**config.mk**
```make
export PLATFORM = ihp-sg13g2
export DESIGN_NAME = div_seq_ctrl
export DESIGN_NICKNAME = d
export VERILOG_FILES = /design/src/rtl/div_seq_ctrl_pkg.sv /design/src/rtl/div_iter_dp.sv /design/src/rtl/div_seq_ctrl.sv
export SDC_FILE = /design/constraint.sdc
export NUM_CORES = 1
export LEC_CHECK = 0
export BUFFER_PORTS_ARGS = -buffer_cell sg13g2_buf_2
export CAP_MARGIN = 20
export CORE_MARGIN = 30
export CORE_UTILIZATION = 45
export DETAILED_ROUTE_END_ITERATION = 16
export HOLD_SLACK_MARGIN = 0.03
export PLACE_DENSITY = 0.74
export REMOVE_ABC_BUFFERS = 1
export SLEW_MARGIN = 0
export SYNTH_ARGS = -nofsm -noshare
export SYNTH_HDL_FRONTEND = slang
export SYNTH_HIERARCHICAL = 1
export SYNTH_SLANG_ARGS = --single-unit
export TNS_END_PERCENT = 5
```
**constraint.sdc**
```tcl
create_clock -name clk -period 3.44 [get_ports clk]
set_clock_uncertainty 0.1 [all_clocks]
set_input_delay 0.516 -clock clk [delete_from_list [all_inputs] [get_ports clk]]
set_output_delay 0.516 -clock clk [all_outputs]
set_load 0.01 [all_outputs]
```
**src/rtl/div_seq_ctrl_pkg.sv**
```systemverilog
// rtl/div_seq_ctrl_pkg.sv - M-extension divide opcode, execute-to-divider bundle and op decode helpers
package div_seq_ctrl_pkg;

  localparam int DIV_XLEN = 32;

  typedef enum logic [2:0] {
    DIV_OPS_NONE = 3'd0,
    DIV_OPS_DIV  = 3'd1,
    DIV_OPS_DIVU = 3'd2,
    DIV_OPS_REM  = 3'd3,
    DIV_OPS_REMU = 3'd4
  } type_alu_d_ops_e;

  typedef struct packed {
    logic [DIV_XLEN-1:0] alu_operand_1;
    logic [DIV_XLEN-1:0] alu_operand_2;
    type_alu_d_ops_e     alu_d_ops;
  } type_exe2div_s;

  // Encodings 5..7 fall through to "not an op".
  function automatic logic op_is_valid(input type_alu_d_ops_e op);
    return (op == DIV_OPS_DIV) || (op == DIV_OPS_DIVU) ||
           (op == DIV_OPS_REM) || (op == DIV_OPS_REMU);
  endfunction

  function automatic logic op_is_signed(input type_alu_d_ops_e op);
    return (op == DIV_OPS_DIV) || (op == DIV_OPS_REM);
  endfunction

  function automatic logic op_is_rem(input type_alu_d_ops_e op);
    return (op == DIV_OPS_REM) || (op == DIV_OPS_REMU);
  endfunction

endpackage

```
**src/rtl/div_iter_dp.sv**
```systemverilog
// rtl/div_iter_dp.sv - restoring-division datapath: rem/quo/divisor registers with one shift-subtract step per enable
module div_iter_dp
  import div_seq_ctrl_pkg::*;
#(
  parameter int XLEN = DIV_XLEN
) (
  input  logic            clk,
  input  logic            rst_n,
  input  logic            load_i,
  input  logic            step_i,
  input  logic [XLEN-1:0] dividend_i,
  input  logic [XLEN-1:0] divisor_i,
  output logic [XLEN-1:0] quo_o,
  output logic [XLEN-1:0] rem_o
);

  logic [XLEN-1:0] rem_q, rem_d;
  logic [XLEN-1:0] quo_q, quo_d;
  logic [XLEN-1:0] dvs_q, dvs_d;

  // Shifted remainder needs one extra bit: it can reach 2*divisor-1 before the trial subtract.
  logic [XLEN:0] rem_sh;
  logic [XLEN:0] diff;
  logic          no_borrow;

  assign rem_sh    = {rem_q, quo_q[XLEN-1]};
  assign diff      = rem_sh - {1'b0, dvs_q};
  assign no_borrow = ~diff[XLEN];

  always_comb begin
    rem_d = rem_q;
    quo_d = quo_q;
    dvs_d = dvs_q;
    if (load_i) begin
      rem_d = '0;
      quo_d = dividend_i;
      dvs_d = divisor_i;
    end else if (step_i) begin
      quo_d = {quo_q[XLEN-2:0], no_borrow};
      rem_d = no_borrow ? diff[XLEN-1:0] : rem_sh[XLEN-1:0];
    end
  end

  always_ff @(posedge clk or negedge rst_n) begin
    if (!rst_n) begin
      rem_q <= '0;
      quo_q <= '0;
      dvs_q <= '0;
    end else begin
      rem_q <= rem_d;
      quo_q <= quo_d;
      dvs_q <= dvs_d;
    end
  end

  assign quo_o = quo_q;
  assign rem_o = rem_q;

endmodule

```
**src/rtl/div_seq_ctrl.sv**
```systemverilog
// rtl/div_seq_ctrl.sv - multi-cycle divide/remainder sequencer with RISC-V sign and special-case handling
module div_seq_ctrl
  import div_seq_ctrl_pkg::*;
#(
  parameter int XLEN = DIV_XLEN
) (
  input  logic            clk,
  input  logic            rst_n,
  input  type_exe2div_s   exe2div_i,
  input  logic            div_kill_i,
  output logic            div_stall_o,
  output logic            div_valid_o,
  output logic [XLEN-1:0] div_result_o
);

  localparam int CNT_W = $clog2(XLEN);

  typedef enum logic [1:0] {
    ST_IDLE = 2'd0,
    ST_BUSY = 2'd1,
    ST_DONE = 2'd2
  } state_e;

  state_e          state_q, state_d;
  logic [CNT_W-1:0] cnt_q, cnt_d;
  type_alu_d_ops_e op_q, op_d;
  logic            neg_quo_q, neg_quo_d;
  logic            neg_rem_q, neg_rem_d;
  logic            special_q, special_d;
  logic [XLEN-1:0] spec_res_q, spec_res_d;
  logic [XLEN-1:0] result_q, result_d;

  logic            dp_load;
  logic            dp_step;
  logic [XLEN-1:0] dp_quo;
  logic [XLEN-1:0] dp_rem;

  logic [XLEN-1:0] op_a;
  logic [XLEN-1:0] op_b;
  type_alu_d_ops_e op_in;
  logic            in_valid;
  logic            in_signed;
  logic            start;
  logic            a_neg;
  logic            b_neg;
  logic [XLEN-1:0] a_mag;
  logic [XLEN-1:0] b_mag;
  logic            div_zero;
  logic            sgn_ovf;
  logic [XLEN-1:0] fix_res;

  assign op_a      = exe2div_i.alu_operand_1[XLEN-1:0];
  assign op_b      = exe2div_i.alu_operand_2[XLEN-1:0];
  assign op_in     = exe2div_i.alu_d_ops;
  assign in_valid  = op_is_valid(op_in);
  assign in_signed = op_is_signed(op_in);
  assign start     = in_valid & ~div_kill_i;

  assign a_neg = in_signed & op_a[XLEN-1];
  assign b_neg = in_signed & op_b[XLEN-1];
  assign a_mag = a_neg ? (~op_a + 1'b1) : op_a;
  assign b_mag = b_neg ? (~op_b + 1'b1) : op_b;

  assign div_zero = (op_b == '0);
  assign sgn_ovf  = in_signed & (op_a == {1'b1, {(XLEN-1){1'b0}}}) & (op_b == '1);

  // Quotient negates when signs differ; remainder follows the dividend.
  always_comb begin
    fix_res = '0;
    if (special_q) begin
      fix_res = spec_res_q;
    end else if (op_is_rem(op_q)) begin
      fix_res = neg_rem_q ? (~dp_rem + 1'b1) : dp_rem;
    end else begin
      fix_res = neg_quo_q ? (~dp_quo + 1'b1) : dp_quo;
    end
  end

  always_ff @(posedge clk or negedge rst_n) begin
    if (!rst_n) begin
      state_q    <= ST_IDLE;
      cnt_q      <= '0;
      op_q       <= DIV_OPS_NONE;
      neg_quo_q  <= 1'b0;
      neg_rem_q  <= 1'b0;
      special_q  <= 1'b0;
      spec_res_q <= '0;
      result_q   <= '0;
    end else begin
      state_q    <= state_d;
      cnt_q      <= cnt_d;
      op_q       <= op_d;
      neg_quo_q  <= neg_quo_d;
      neg_rem_q  <= neg_rem_d;
      special_q  <= special_d;
      spec_res_q <= spec_res_d;
      result_q   <= result_d;
    end
  end

  always_comb begin
    state_d    = state_q;
    cnt_d      = cnt_q;
    op_d       = op_q;
    neg_quo_d  = neg_quo_q;
    neg_rem_d  = neg_rem_q;
    special_d  = special_q;
    spec_res_d = spec_res_q;
    result_d   = result_q;
    dp_load    = 1'b0;
    dp_step    = 1'b0;
    case (state_q)
      ST_IDLE: begin
        if (start) begin
          op_d      = op_in;
          neg_quo_d = a_neg ^ b_neg;
          neg_rem_d = a_neg;
          if (div_zero || sgn_ovf) begin
            special_d = 1'b1;
            if (div_zero) begin
              spec_res_d = op_is_rem(op_in) ? op_a : '1;
            end else begin
              spec_res_d = op_is_rem(op_in) ? '0 : op_a;
            end
            state_d = ST_DONE;
          end else begin
            special_d = 1'b0;
            dp_load   = 1'b1;
            cnt_d     = '0;
            state_d   = ST_BUSY;
          end
        end
      end
      ST_BUSY: begin
        dp_step = ~div_kill_i;
        cnt_d   = cnt_q + 1'b1;
        if (cnt_q == CNT_W'(XLEN-1)) begin
          state_d = ST_DONE;
        end
      end
      ST_DONE: begin
        state_d = ST_IDLE;
        if (!div_kill_i) begin
          result_d = fix_res;
        end
      end
      default: state_d = ST_IDLE;
    endcase
    if (div_kill_i) begin
      state_d = ST_IDLE;
    end
  end

  always_comb begin
    div_stall_o  = 1'b0;
    div_valid_o  = 1'b0;
    div_result_o = result_q;
    case (state_q)
      ST_IDLE: div_stall_o = start;
      ST_BUSY: div_stall_o = ~div_kill_i;
      ST_DONE: begin
        div_valid_o = ~div_kill_i;
        if (!div_kill_i) begin
          div_result_o = fix_res;
        end
      end
      default: ;
    endcase
  end

  div_iter_dp #(
    .XLEN(XLEN)
  ) u_dp (
    .clk       (clk),
    .rst_n     (rst_n),
    .load_i    (dp_load),
    .step_i    (dp_step),
    .dividend_i(a_mag),
    .divisor_i (b_mag),
    .quo_o     (dp_quo),
    .rem_o     (dp_rem)
  );

endmodule
```
### Word level (Yosys, flattened, before mapping)

Index checks and enable logic that the tools add are counted.

* flip-flop bits (word level): 173
* input port bits: 70
* output and inout port bits: 34

* $add $sub $neg: 6
* eq/ne operators: 15
* multiplexer cells: 31
* bitwise operators: 12
* reduce and logical (&&, ||, !) cells: 15

Operators by type and width (number)
* $mux 32: 16
* $add 32x1->32 const B: 4
* $not 32->32: 4
* $eq 32x32->1 const B: 2
* $sub 33x32->33: 1
* $logic_not 32->1: 1
* $mux 5: 2
* $pmux 5 s2: 1
* $eq 3x2->1 const B: 3
* $mux 2: 4
* $logic_or 1x1->1: 7
* $eq 3x3->1 const B: 2
* $mux 1: 6
* $ne 3x3->1 const B: 2
* $reduce_and 3->1: 2
* $add 5x1->5 const B: 1
* $and 1x1->1: 5
* $eq 5x5->1 const B: 1
* $ne 2x2->1 const B: 2
* $pmux 2 s2: 1
* $reduce_and 2->1: 2
* $reduce_bool 2->1: 2
* $eq 3x1->1 const B: 1
* $eq 2x1->1 const B: 1
* other kinds (5): 6

### Depth between registers and ports, before layout

Gate-level depths: netlist (run 1).

* depth after elaboration: 9
* depth in mapped cells: 17
* depth with buffers taken out: 12

### Modules after synthesis

The synthesis (run 1) kept the hierarchy.

Modules (own cells, without submodules)
* div_seq_ctrl: instances 1, cells an instance 917, area an instance 12638.6 um2, sequential area each 3772.1 um2
* div_iter_dp: instances 1, cells an instance 827, area an instance 11788.0 um2, sequential area each 4702.9 um2

### Least setup slack after synthesis (run 1)

Ideal clock, no wire load.

* kind: register to register
* start point: register u_dp.rem_q[8] (netlist: u_dp/rem_o[8])
* end point: register u_dp.rem_q[30] (netlist: u_dp/rem_o[30])
* library setup time: 0.121 ns
* arrival: 2.081 ns
* data required time: 3.219 ns
* setup slack: 1.138 ns
* cell stages (with the launch flop): 18
* path through: dfrbpq_1 -> buf_4 -> nand2b_1 -> nand4_1 -> nor4_2 -> o21ai_1 -> and3_1 -> buf_8 -> o21ai_1 -> buf_4 -> a21oi_1 -> nor4_2 -> a21oi_2 -> xnor2_1 -> buf_8 -> buf_8 -> and4_1 -> nor3_2

* longest elaborated chain between the ends: 4

RTL lines
* start: declaration: RTL line div_iter_dp.sv:17 `logic [XLEN-1:0] rem_q, rem_d;`
* start signal: assignment: RTL line div_iter_dp.sv:50 `rem_q <= rem_d;`
* $sub 33x32->33: RTL line div_iter_dp.sv:27 `assign diff = rem_sh - {1'b0, dvs_q};`
* $mux 32: RTL line div_iter_dp.sv:40 `rem_d = no_borrow ? diff[XLEN-1:0] : rem_sh[XLEN-1:0];`
* $mux 32: RTL line div_iter_dp.sv:38 `end else if (step_i) begin`
* $mux 32: RTL line div_iter_dp.sv:34 `if (load_i) begin`

Every way passes these cells. The select of a mux whose other input is x is not followed.
A chain may end at the register's enable or synchronous reset.

### Worst setup path after layout (run 1)

* start point: register u_dp.rem_q[2] (netlist: u_dp/rem_o[2])
* end point: output div_result_o[20]

* longest elaborated chain between the ends: 7

RTL lines
* $not 32->32: RTL line div_seq_ctrl.sv:73 `fix_res = neg_rem_q ? (~dp_rem + 1'b1) : dp_rem;`
* $add 32x1->32: RTL line div_seq_ctrl.sv:73
* $mux 32: RTL line div_seq_ctrl.sv:73
* $mux 32: RTL line div_seq_ctrl.sv:72 `end else if (op_is_rem(op_q)) begin`
* $mux 32: RTL line div_seq_ctrl.sv:70 `if (special_q) begin`
* $mux 32: RTL line div_seq_ctrl.sv:163 `if (!div_kill_i) begin`
* $mux 32
* end: declaration: RTL line div_seq_ctrl.sv:13 `output logic [XLEN-1:0] div_result_o`

Every way passes these cells.

==> results.toml, run 1 <==
[floorplanning]
io_pins = 104
core_sq_um = 53570
die_width_microns = 293.0
tap_cells = 0
die-area_sq_um = 85840
fp.dieH_microns = 293.0
rows = 61
initial_core_util_pct = 45.60

[power]
ir_drop_v = 0.01111
p_per_area_nw_per_um2 = 323.6
finalPower_w = 0.008678
leakage_nw = 1824

[clocking]
cts_tree = "built"
cts.htree.levels = 5
cts_buffer_depth = 3
clock_tree.root_cell = "buf_8"
clock_sinks = 173
ctsHoldBuffers = 0
cts_resized = 0
clk_latency_ns = 0.38
numCtsBuffers = 49
cts_setup_buffers = 0
path_clk_slew_ns = 0.03

[critical_path]
crit_arrival_ns = 2.41
crit_slowest_cell = "nand4_1"
crit_start = "u_dp/rem_o[2]"
slowest_delay_ns = 0.41
crit_fanout = 8
worst-path-buf-inv = 3
crit_required_ns = 2.82
critPathCaptureType = "output port"
path_cells = "buf_1 -> nor4_2 -> nand4_1 -> buf_1 -> or4_1 -> and2_1 -> a221oi_1 -> o21ai_1 -> buf_2"
crit_type = "flop to output port"
start_kind = "flop"
r2r_start = "u_dp/rem_o[1]"
path_common_cell = "buf_1"
crit_family = "simple AND/OR/NAND/NOR gates"

[drt]
via_per_inst = 6.783
first_pass_iters = 4
via_count = 13210
wl_microns = 56850
drc = 0
initialDrtViolationCount = 982
wl_per_cell_microns = 29.20
postRouteAntennaNets = 0

[synthesis]
yosysSeqAreaShare_pct = 34.70
synthTopCellsByCount = "191 x o21ai_1, 173 x dfrbpq_1, 162 x a21oi_1"
ys_warn_count = 4
syn_avg_cell_area_sq_um = 14.01
ys_top_cells_by_area = "dfrbpq_1 35%, o21ai_1 7.1%, a21oi_1 6.0%"
synth-seq-cells = 173
synth_area_sq_um = 24430
synth_top_area_cell = "dfrbpq_1"
yosys.area.top_type_share_pct = 34.70
ys.flop_type = "dfrbpq_1"
yosysMostFrequentCell = "o21ai_1"
synthCells = 1744
synth_cell_type_count = 37

[sta]
finalHoldViolCount = 0
setup_ws_ns = 0.4093
slew_headroom_pct = 79.70
worstMarginPinSlew_ns = 0.5090
setup_viol = 0
maxSlewViolCount = 0
holdWs_ns = 0.1960
period_share_pct = 88.10
fmax_ghz = 0.3300
finalSetupTns_ns = 0
rsz0062_at_grt = "false"
min_period_ns = 3.031
fanout_violations = 1

[placement]
dpl_worst_slack_ns = 0.6305
gp_congestion = 0.5221
place_area_sq_um = 25240
dp_hpwl_microns = 45740
port-buffer-count = 103

[global_routing]
antenna_found_initial = 1
grt_start_max_net_pins = 17
grt_overflow = 0
grt_usage_pct = 8.521
grt_pass1_vias = 12650
grt_pass1_wl_microns = 86670

[layout]
areaGrowthSynthToFinish_pct = 9.782
layout.nets = 2006
diodes = 0
fin_area_sq_um = 26820
final_layout_size_suffix_gt1_share_pct = 9.348
nFillCells = 3069

[worst_hold_path]
hp-class = "flop to flop"
hold_path.startpoint = "result_q[2]"

[run_status]
failed_checks = "fanout limit"
outcome = "finished, violations left"

[flow_run]
maxCapViolations = 0
logic make-up after synthesis:
group,after synthesis,synth area share [%]
AO/OA/AOI/OAI,425,16.96
AND/OR/NAND/NOR,702,26.54
multiplexers,72,5.363
flip-flops,173,34.70
buffers and inverters,224,7.651
XOR/XNOR,148,8.795
report_power, final:
group	internal, W	switching [W]	total, W
Combinational	0.00113	0.00177	0.00290
Clock	0.00139	0.000703	0.00210
Sequential	0.00327	0.000411	0.00368
Total	0.00580	0.00288	0.00868
routing by layer:
| metal | track usage [%] | vias up | routed length (microns) | share of wire (%) |
|---|---|---|---|---|
| Metal1 | - | 6586 | - | - |
| Metal3 | 14.52 | 520 | 26860 | 47 |
| Metal2 | 19.91 | 6097 | 26760 | 47 |
| Metal4 | 0.1693 | 4 | 3190 | 5.6 |
| Metal5 | 0 | - | 38 | 0.067 |
final timing paths:
path                                         end  slack (ns)  depth (start not counted)
worst max-delay path            div_result_o[20]        0.41                          9
worst min-delay path                 result_q[2]        0.20                          2
worst max register to register    u_dp/rem_o[14]        0.58                         14
worst min register to register       result_q[2]        0.20                          2
max in group asynchronous               cnt_q[4]        2.05                          4
min in group asynchronous              special_q        0.29                          1
state kept, by name, summed over array words and instances (netlist names), 2 cells and up:
signal,cells
cnt_q,5
op_q,3
result_q,32
spec_res_q,32
state_q,2
u_dp/dvs_q,32
u_dp/quo_o,32
u_dp/rem_o,32
cells in the final DEF, fill, tap and decap left out:
cell type,instances
a221oi_1,25
a21o_1,22
nand3_1,76
buf_8,33
and2_1,50
inv_1,99
mux2_1,70
nor3_1,67
a22oi_1,18
buf_1,174
or3_1,13
or4_1,10
and4_1,6
o21ai_1,191
or2_2,2
mux2_2,2
dfrbpq_1,173
nand3b_1,21
nand4_1,43
nand2_1,160
xor2_1,52
nor2b_1,33
buf_16,16
nor2_1,103
or2_1,18
nor4_2,12
nand2b_1,36
a21oi_1,162
a21oi_2,7
and3_1,21
xnor2_1,96
nor3_2,2
nand2b_2,1
nand2_2,2
nor4_1,26
buf_2,105
worst min-delay path: cells and delay by family, from the launching register on:
kind,cells,cell delay (ns)
DFF,1,0.16
AOI/OAI and AO/OA,1,0.06
and+or+nand+nor,1,0.03
through the flow:
| stage | utilization, % | cells |
|---|---|---|
| 2_1_floorplan | - | 1606 |
| 3_3_place_gp | 47.12 | 1885 |
| 3_5_place_dp | 47.12 | 1885 |
| 4_1_cts | 50.06 | 1947 |
| 5_1_grt | 50.06 | 1947 |
| 6_report | 50.06 | 1947 |
area by class of cell:
type | count | area (sq um) | area share, %
Sequential cell | 173 | 8475 | 31.60
Multi-Input combinational cell | 1347 | 14080 | 52.52
Inverter | 86 | 468.1 | 1.746
Timing Repair Buffer | 279 | 2215 | 8.261
Clock inverter | 13 | 70.76 | 0.2639
Clock buffer | 49 | 1504 | 5.609
(Power assumes the default switching activity.)
==> inputs of run 2 (changes only) <==
--- a/config.mk
+++ b/config.mk
@@ -8,10 +8,10 @@
 export BUFFER_PORTS_ARGS = -buffer_cell sg13g2_buf_2
 export CAP_MARGIN = 20
 export CORE_MARGIN = 30
-export CORE_UTILIZATION = 45
+export CORE_UTILIZATION = 50
 export DETAILED_ROUTE_END_ITERATION = 16
 export HOLD_SLACK_MARGIN = 0.03
-export PLACE_DENSITY = 0.74
+export PLACE_DENSITY = 0.8
 export REMOVE_ABC_BUFFERS = 1
 export SLEW_MARGIN = 0
 export SYNTH_ARGS = -nofsm -noshare
==> results.toml, run 2 (same netlist as run 1, synthesis figures left out) <==
[clocking]
numCtsBuffers = 49
cts_buffer_depth = 3
cts_resized = 0
clock_sinks = 173
cts_setup_buffers = 0
path_clk_slew_ns = 0.03
clock_tree.root_cell = "buf_8"
ctsHoldBuffers = 0
clk_latency_ns = 0.39
cts.htree.levels = 5
cts_tree = "built"

[critical_path]
start_kind = "flop"
crit_cells = 8
crit_family = "simple AND/OR/NAND/NOR gates"
critPathCaptureType = "output port"
crit_fanout = 8
path_cells = "buf_1 -> nor4_1 -> nand4_1 -> nor4_1 -> mux2_1 -> nor3_1 -> o21ai_1 -> buf_2"
crit_slowest_cell = "nand4_1"
path_common_cell = "nor4_1"
reg2regPathDepth = 15
crit_type = "flop to output port"
worst-path-buf-inv = 2
slowest_delay_ns = 0.42
crit_required_ns = 2.82
crit_arrival_ns = 2.36

[global_routing]
grt_start_max_net_pins = 17
grt_overflow = 0
grt_pass1_vias = 13130
grt_pass1_wl_microns = 87980
grt_usage_pct = 9.199
antenna_found_initial = 0

[layout]
mostFrequentLayoutCells = "191 x o21ai_1, 174 x buf_1, 173 x dfrbpq_1, 162 x a21oi_1, 160 x nand2_1"
layout.nets = 2007
areaGrowthSynthToFinish_pct = 9.842
nFillCells = 2702
layout.cells.most_common = "o21ai_1"
final_layout_size_suffix_gt1_share_pct = 9.394

[drt]
wl_per_cell_microns = 29.16
wl_microns = 56830
wl_metal3_microns = 26200
drc = 0
first_pass_iters = 5
postRouteAntennaNets = 0
via_count = 13420
metal2_length_microns = 27020
dr_wl_metal4_microns = 3495
initialDrtViolationCount = 914
via_per_inst = 6.887

[sta]
min_period_ns = 2.976
worstMarginPinSlew_ns = 0.5369
holdWs_ns = 0.1914
slew_headroom_pct = 78.59
fmax_ghz = 0.3360
period_share_pct = 86.51
maxSlewViolCount = 0
fanout_violations = 1
rsz0062_at_grt = "false"
setup_viol = 0
finalHoldViolCount = 0

[power]
leakage_nw = 1481
p_seq_share_pct = 42.6
p_per_area_nw_per_um2 = 322.8
finalPower_w = 0.008661
clkPwrFrac_pct = 24.0
p_sw_share_pct = 33.00
power.internal_w = 0.005801
comb_power_share_pct = 33.4
ir_drop_v = 0.007991
p_sw_w = 0.002858

[run_status]
failed_checks = "fanout limit"
outcome = "finished, violations left"

[floorplanning]
io_pins = 104
core_sq_um = 48300
initial_core_util_pct = 50.57
die_width_microns = 281.0
fp.dieH_microns = 281.0
tap_cells = 0
rows = 58
die-area_sq_um = 78980

[worst_hold_path]
hp-class = "flop to flop"
holdPathStages = 2

[placement]
gp_congestion = 0.5277
port-buffer-count = 103
dp_hpwl_microns = 45500

[flow_run]
maxCapViolations = 0
[run 2: changes by cell type in the layout (fill, tap and decap cells not counted)]
cell and change:
antennanp +1, buf_2 +1
[run 2: final cells by class]
cell class,count,area [sq um],share of cell area [%]
multi-input cells,1347,14080,52.49
flip-flops and latches,173,8475,31.59
repair buffers,280,2224,8.291
clock buffers,49,1504,5.606
inverters,86,468.1,1.745
clock inverters,13,70.76,0.2637
diodes,1,5.443,0.02029
[run 2: power by group through the flow]
stage	clock network [W]	logic, W	registers [W]
detailed placement	0	0.00282	0.00370
floorplan	0	0.00197	0.00365
global placement	0	0.00272	0.00368
CTS	0.00208	0.00284	0.00368
finish	0.00208	0.00289	0.00369
global route	0.00218	0.00318	0.00374
[run 2: path summary, 6_finish.rpt]
kind | from | endpoint | slack (ns)
max | u_dp/rem_o[9] | div_result_o[27] | 0.46
min | result_q[2] | result_q[2] | 0.19
max reg2reg | u_dp/rem_o[11] | u_dp/rem_o[25] | 0.48
min reg2reg | result_q[2] | result_q[2] | 0.19
max in group asynchronous | rst_n | u_dp/dvs_q[5] | 1.98
min in group asynchronous | rst_n | u_dp/quo_o[28] | 0.30
[run 2: layer usage]
metal	vias to the layer above	part of all wire, %	track usage, %
Metal5	-	0.20	0
Metal3	546	46	15.15
Metal2	6263	48	21.87
Metal4	22	6.1	0.4871
Metal1	6592	-	-
[run 2: worst register-to-register path: cells and delay by family (launching register included)]
kind | cells | stage delay, ns
XOR/XNOR | 2 | 0.39
buffers and inverters | 3 | 0.54
flip-flops | 1 | 0.27
AO/OA/AOI/OAI | 6 | 0.71
AND/OR/NAND/NOR | 4 | 0.81
[run 2: metrics by stage]
stage,cell area [sq um],cells,worst slack (ns),TNS [ns],utilization (%)
global placement,25250,1886,0.6353,0,52.28
CTS,26830,1948,0.4749,0,55.54
finish,26830,1949,0.4642,0,55.55
detailed placement,25250,1886,0.4772,0,52.28
global route,26830,1948,0.2581,0,55.54
floorplan,23030,1606,-4.611,-325.40,-
==> inputs of run 3 (changes only) <==
==> constraint.sdc (replaced) <==
create_clock -name clk -period 3.44 [get_ports clk]
set_clock_uncertainty 0.1 [all_clocks]
set_input_delay 0.688 -clock clk [delete_from_list [all_inputs] [get_ports clk]]
set_output_delay 0.688 -clock clk [all_outputs]
set_load 0.01 [all_outputs]
==> results.toml, run 3 (same netlist as run 1, synthesis figures left out) <==
[run_status]
outcome = "finished, violations left"
failed_checks = "fanout limit"

[critical_path]
reg2reg_setup_slack_ns = 0.47
crit_arrival_ns = 2.40
r2r_start = "u_dp/rem_o[11]"
crit_slowest_cell = "nand4_1"
path_cells = "buf_1 -> nor4_1 -> nand4_1 -> nor4_1 -> mux2_1 -> nor3_1 -> o21ai_1 -> buf_2"
crit_required_ns = 2.65
crit_fanout = 7
start_kind = "flop"
crit_type = "flop to output port"
path_common_cell = "nor4_1"
critPathCaptureType = "output port"
slowest_delay_ns = 0.45
r2r_end = "u_dp/rem_o[14]"
reg2regPathDepth = 14

[clocking]
clock_tree.root_cell = "buf_8"
cts_buffer_depth = 3
ctsHoldBuffers = 0
path_clk_slew_ns = 0.03
clk_latency_ns = 0.37
numCtsBuffers = 49
cts.htree.levels = 5
cts_tree = "built"
clock_sinks = 173
cts_setup_buffers = 0
cts_resized = 0

[layout]
nFillCells = 2652
mostFrequentLayoutCells = "191 x o21ai_1, 174 x buf_1, 173 x dfrbpq_1, 162 x a21oi_1, 160 x nand2_1"
multi_input_area_sq_um = 14080
final_util_pct = 55.73
regArea_sq_um = 8475
areaGrowthSynthToFinish_pct = 10.21
layout.cells.most_common = "o21ai_1"
layout.nets = 2013
fin_cells = 1954
final_layout_size_suffix_gt1_share_pct = 9.672
diodes = 0

[floorplanning]
die_width_microns = 281.0
core_sq_um = 48300
tap_cells = 0
fp.dieH_microns = 281.0
rows = 58
initial_core_util_pct = 50.57
die-area_sq_um = 78980
io_pins = 104

[sta]
setup_viol = 0
setup_ws_ns = 0.2530
worstMarginPinSlew_ns = 0.5597
fanout_violations = 1
slew_headroom_pct = 77.68
maxSlewViolCount = 0
min_period_ns = 3.187
finalHoldViolCount = 0
fmax_ghz = 0.3138
period_share_pct = 92.65
rsz0062_at_grt = "false"

[global_routing]
grt_usage_pct = 9.120
grt_pass1_vias = 12890
grt_start_max_net_pins = 17
grt_overflow = 0
antenna_found_initial = 0
grt_pass1_wl_microns = 86930

[worst_hold_path]
holdPathStages = 2
hold_path.startpoint = "result_q[0]"
worstHoldEndpoint = "result_q[0]"
hp-class = "flop to flop"

[placement]
port-buffer-count = 103
gp_congestion = 0.5317
dpl_worst_slack_ns = 0.2206
dp.cells = 1892
dp_hpwl_microns = 44520

[drt]
drc = 0
wl_per_cell_microns = 28.87
initialDrtViolationCount = 1006
via_count = 13520
first_pass_iters = 5
via_per_inst = 6.919
wl_microns = 56420
postRouteAntennaNets = 0

[power]
ir_drop_v = 0.008292
leakage_nw = 1491
p_per_area_nw_per_um2 = 323.8
finalPower_w = 0.008717

[flow_run]
maxCapViolations = 0
## run 3: changes by cell type in the layout (fill, tap and decap cells not counted)
cell	before	now
buf_2	106	108
buf_8	33	35
buf_4	0	2
antennanp	1	0
## run 3: worst max-delay path, delay by kind of cell (launching register included)
kind,cells,cell delay (ns)
AO/OA/AOI/OAI,1,0.10
multiplexers,1,0.22
flip-flops,1,0.23
AND/OR/NAND/NOR,4,1.20
buffers and inverters,2,0.28
## run 3: routing by layer
metal   track usage, %  share of wire [%]  vias to the layer above  wire [microns]
Metal1               -                  -                     6595               -
Metal2           21.82                 47                     6303           26450
Metal3           15.05                 46                      615           26040
Metal4          0.3051                6.9                        6            3879
Metal5               0              0.092                        -              52
## run 3: final cells by class
cell class | count | share of cell area, %
multi-input cells | 1347 | 52.32
clock buffers | 49 | 5.587
repair buffers | 286 | 8.614
inverters | 86 | 1.739
flip-flops and latches | 173 | 31.48
clock inverters | 13 | 0.2629
## run 3: where the power goes
| part | internal (W) | switching [W] |
|---|---|---|
| clock | 0.00139 | 0.000689 |
| sequential | 0.00327 | 0.000415 |
| combinational | 0.00118 | 0.00176 |
| total | 0.00585 | 0.00287 |
## run 3: worst max path at each step
stage               depth (start not counted)  slack [ns]          start          endpoint
finish                                      8        0.25  u_dp/rem_o[8]  div_result_o[27]
CTS                                         8        0.26  u_dp/rem_o[8]  div_result_o[30]
floorplan                                   7       -4.78   exe2div_i[0]    u_dp/rem_o[28]
global route                                8        0.02  u_dp/rem_o[8]  div_result_o[27]
detailed placement                         11        0.22  exe2div_i[52]     u_dp/dvs_q[2]
global placement                           12        0.33  exe2div_i[52]     u_dp/quo_o[2]
## run 3: per-stage QoR
| stage | hold WS [ns] | cell area (sq um) | TNS, ns |
|---|---|---|---|
| after floorplan | 0.1800 | 23030 | -342.26 |
| after CTS | 0.1978 | 26920 | 0 |
| after detailed placement | 0.1880 | 25350 | 0 |
| after global placement | 0.1844 | 25350 | 0 |
| final | 0.1957 | 26920 | 0 |
| after global routing | 0.2154 | 26920 | 0 |
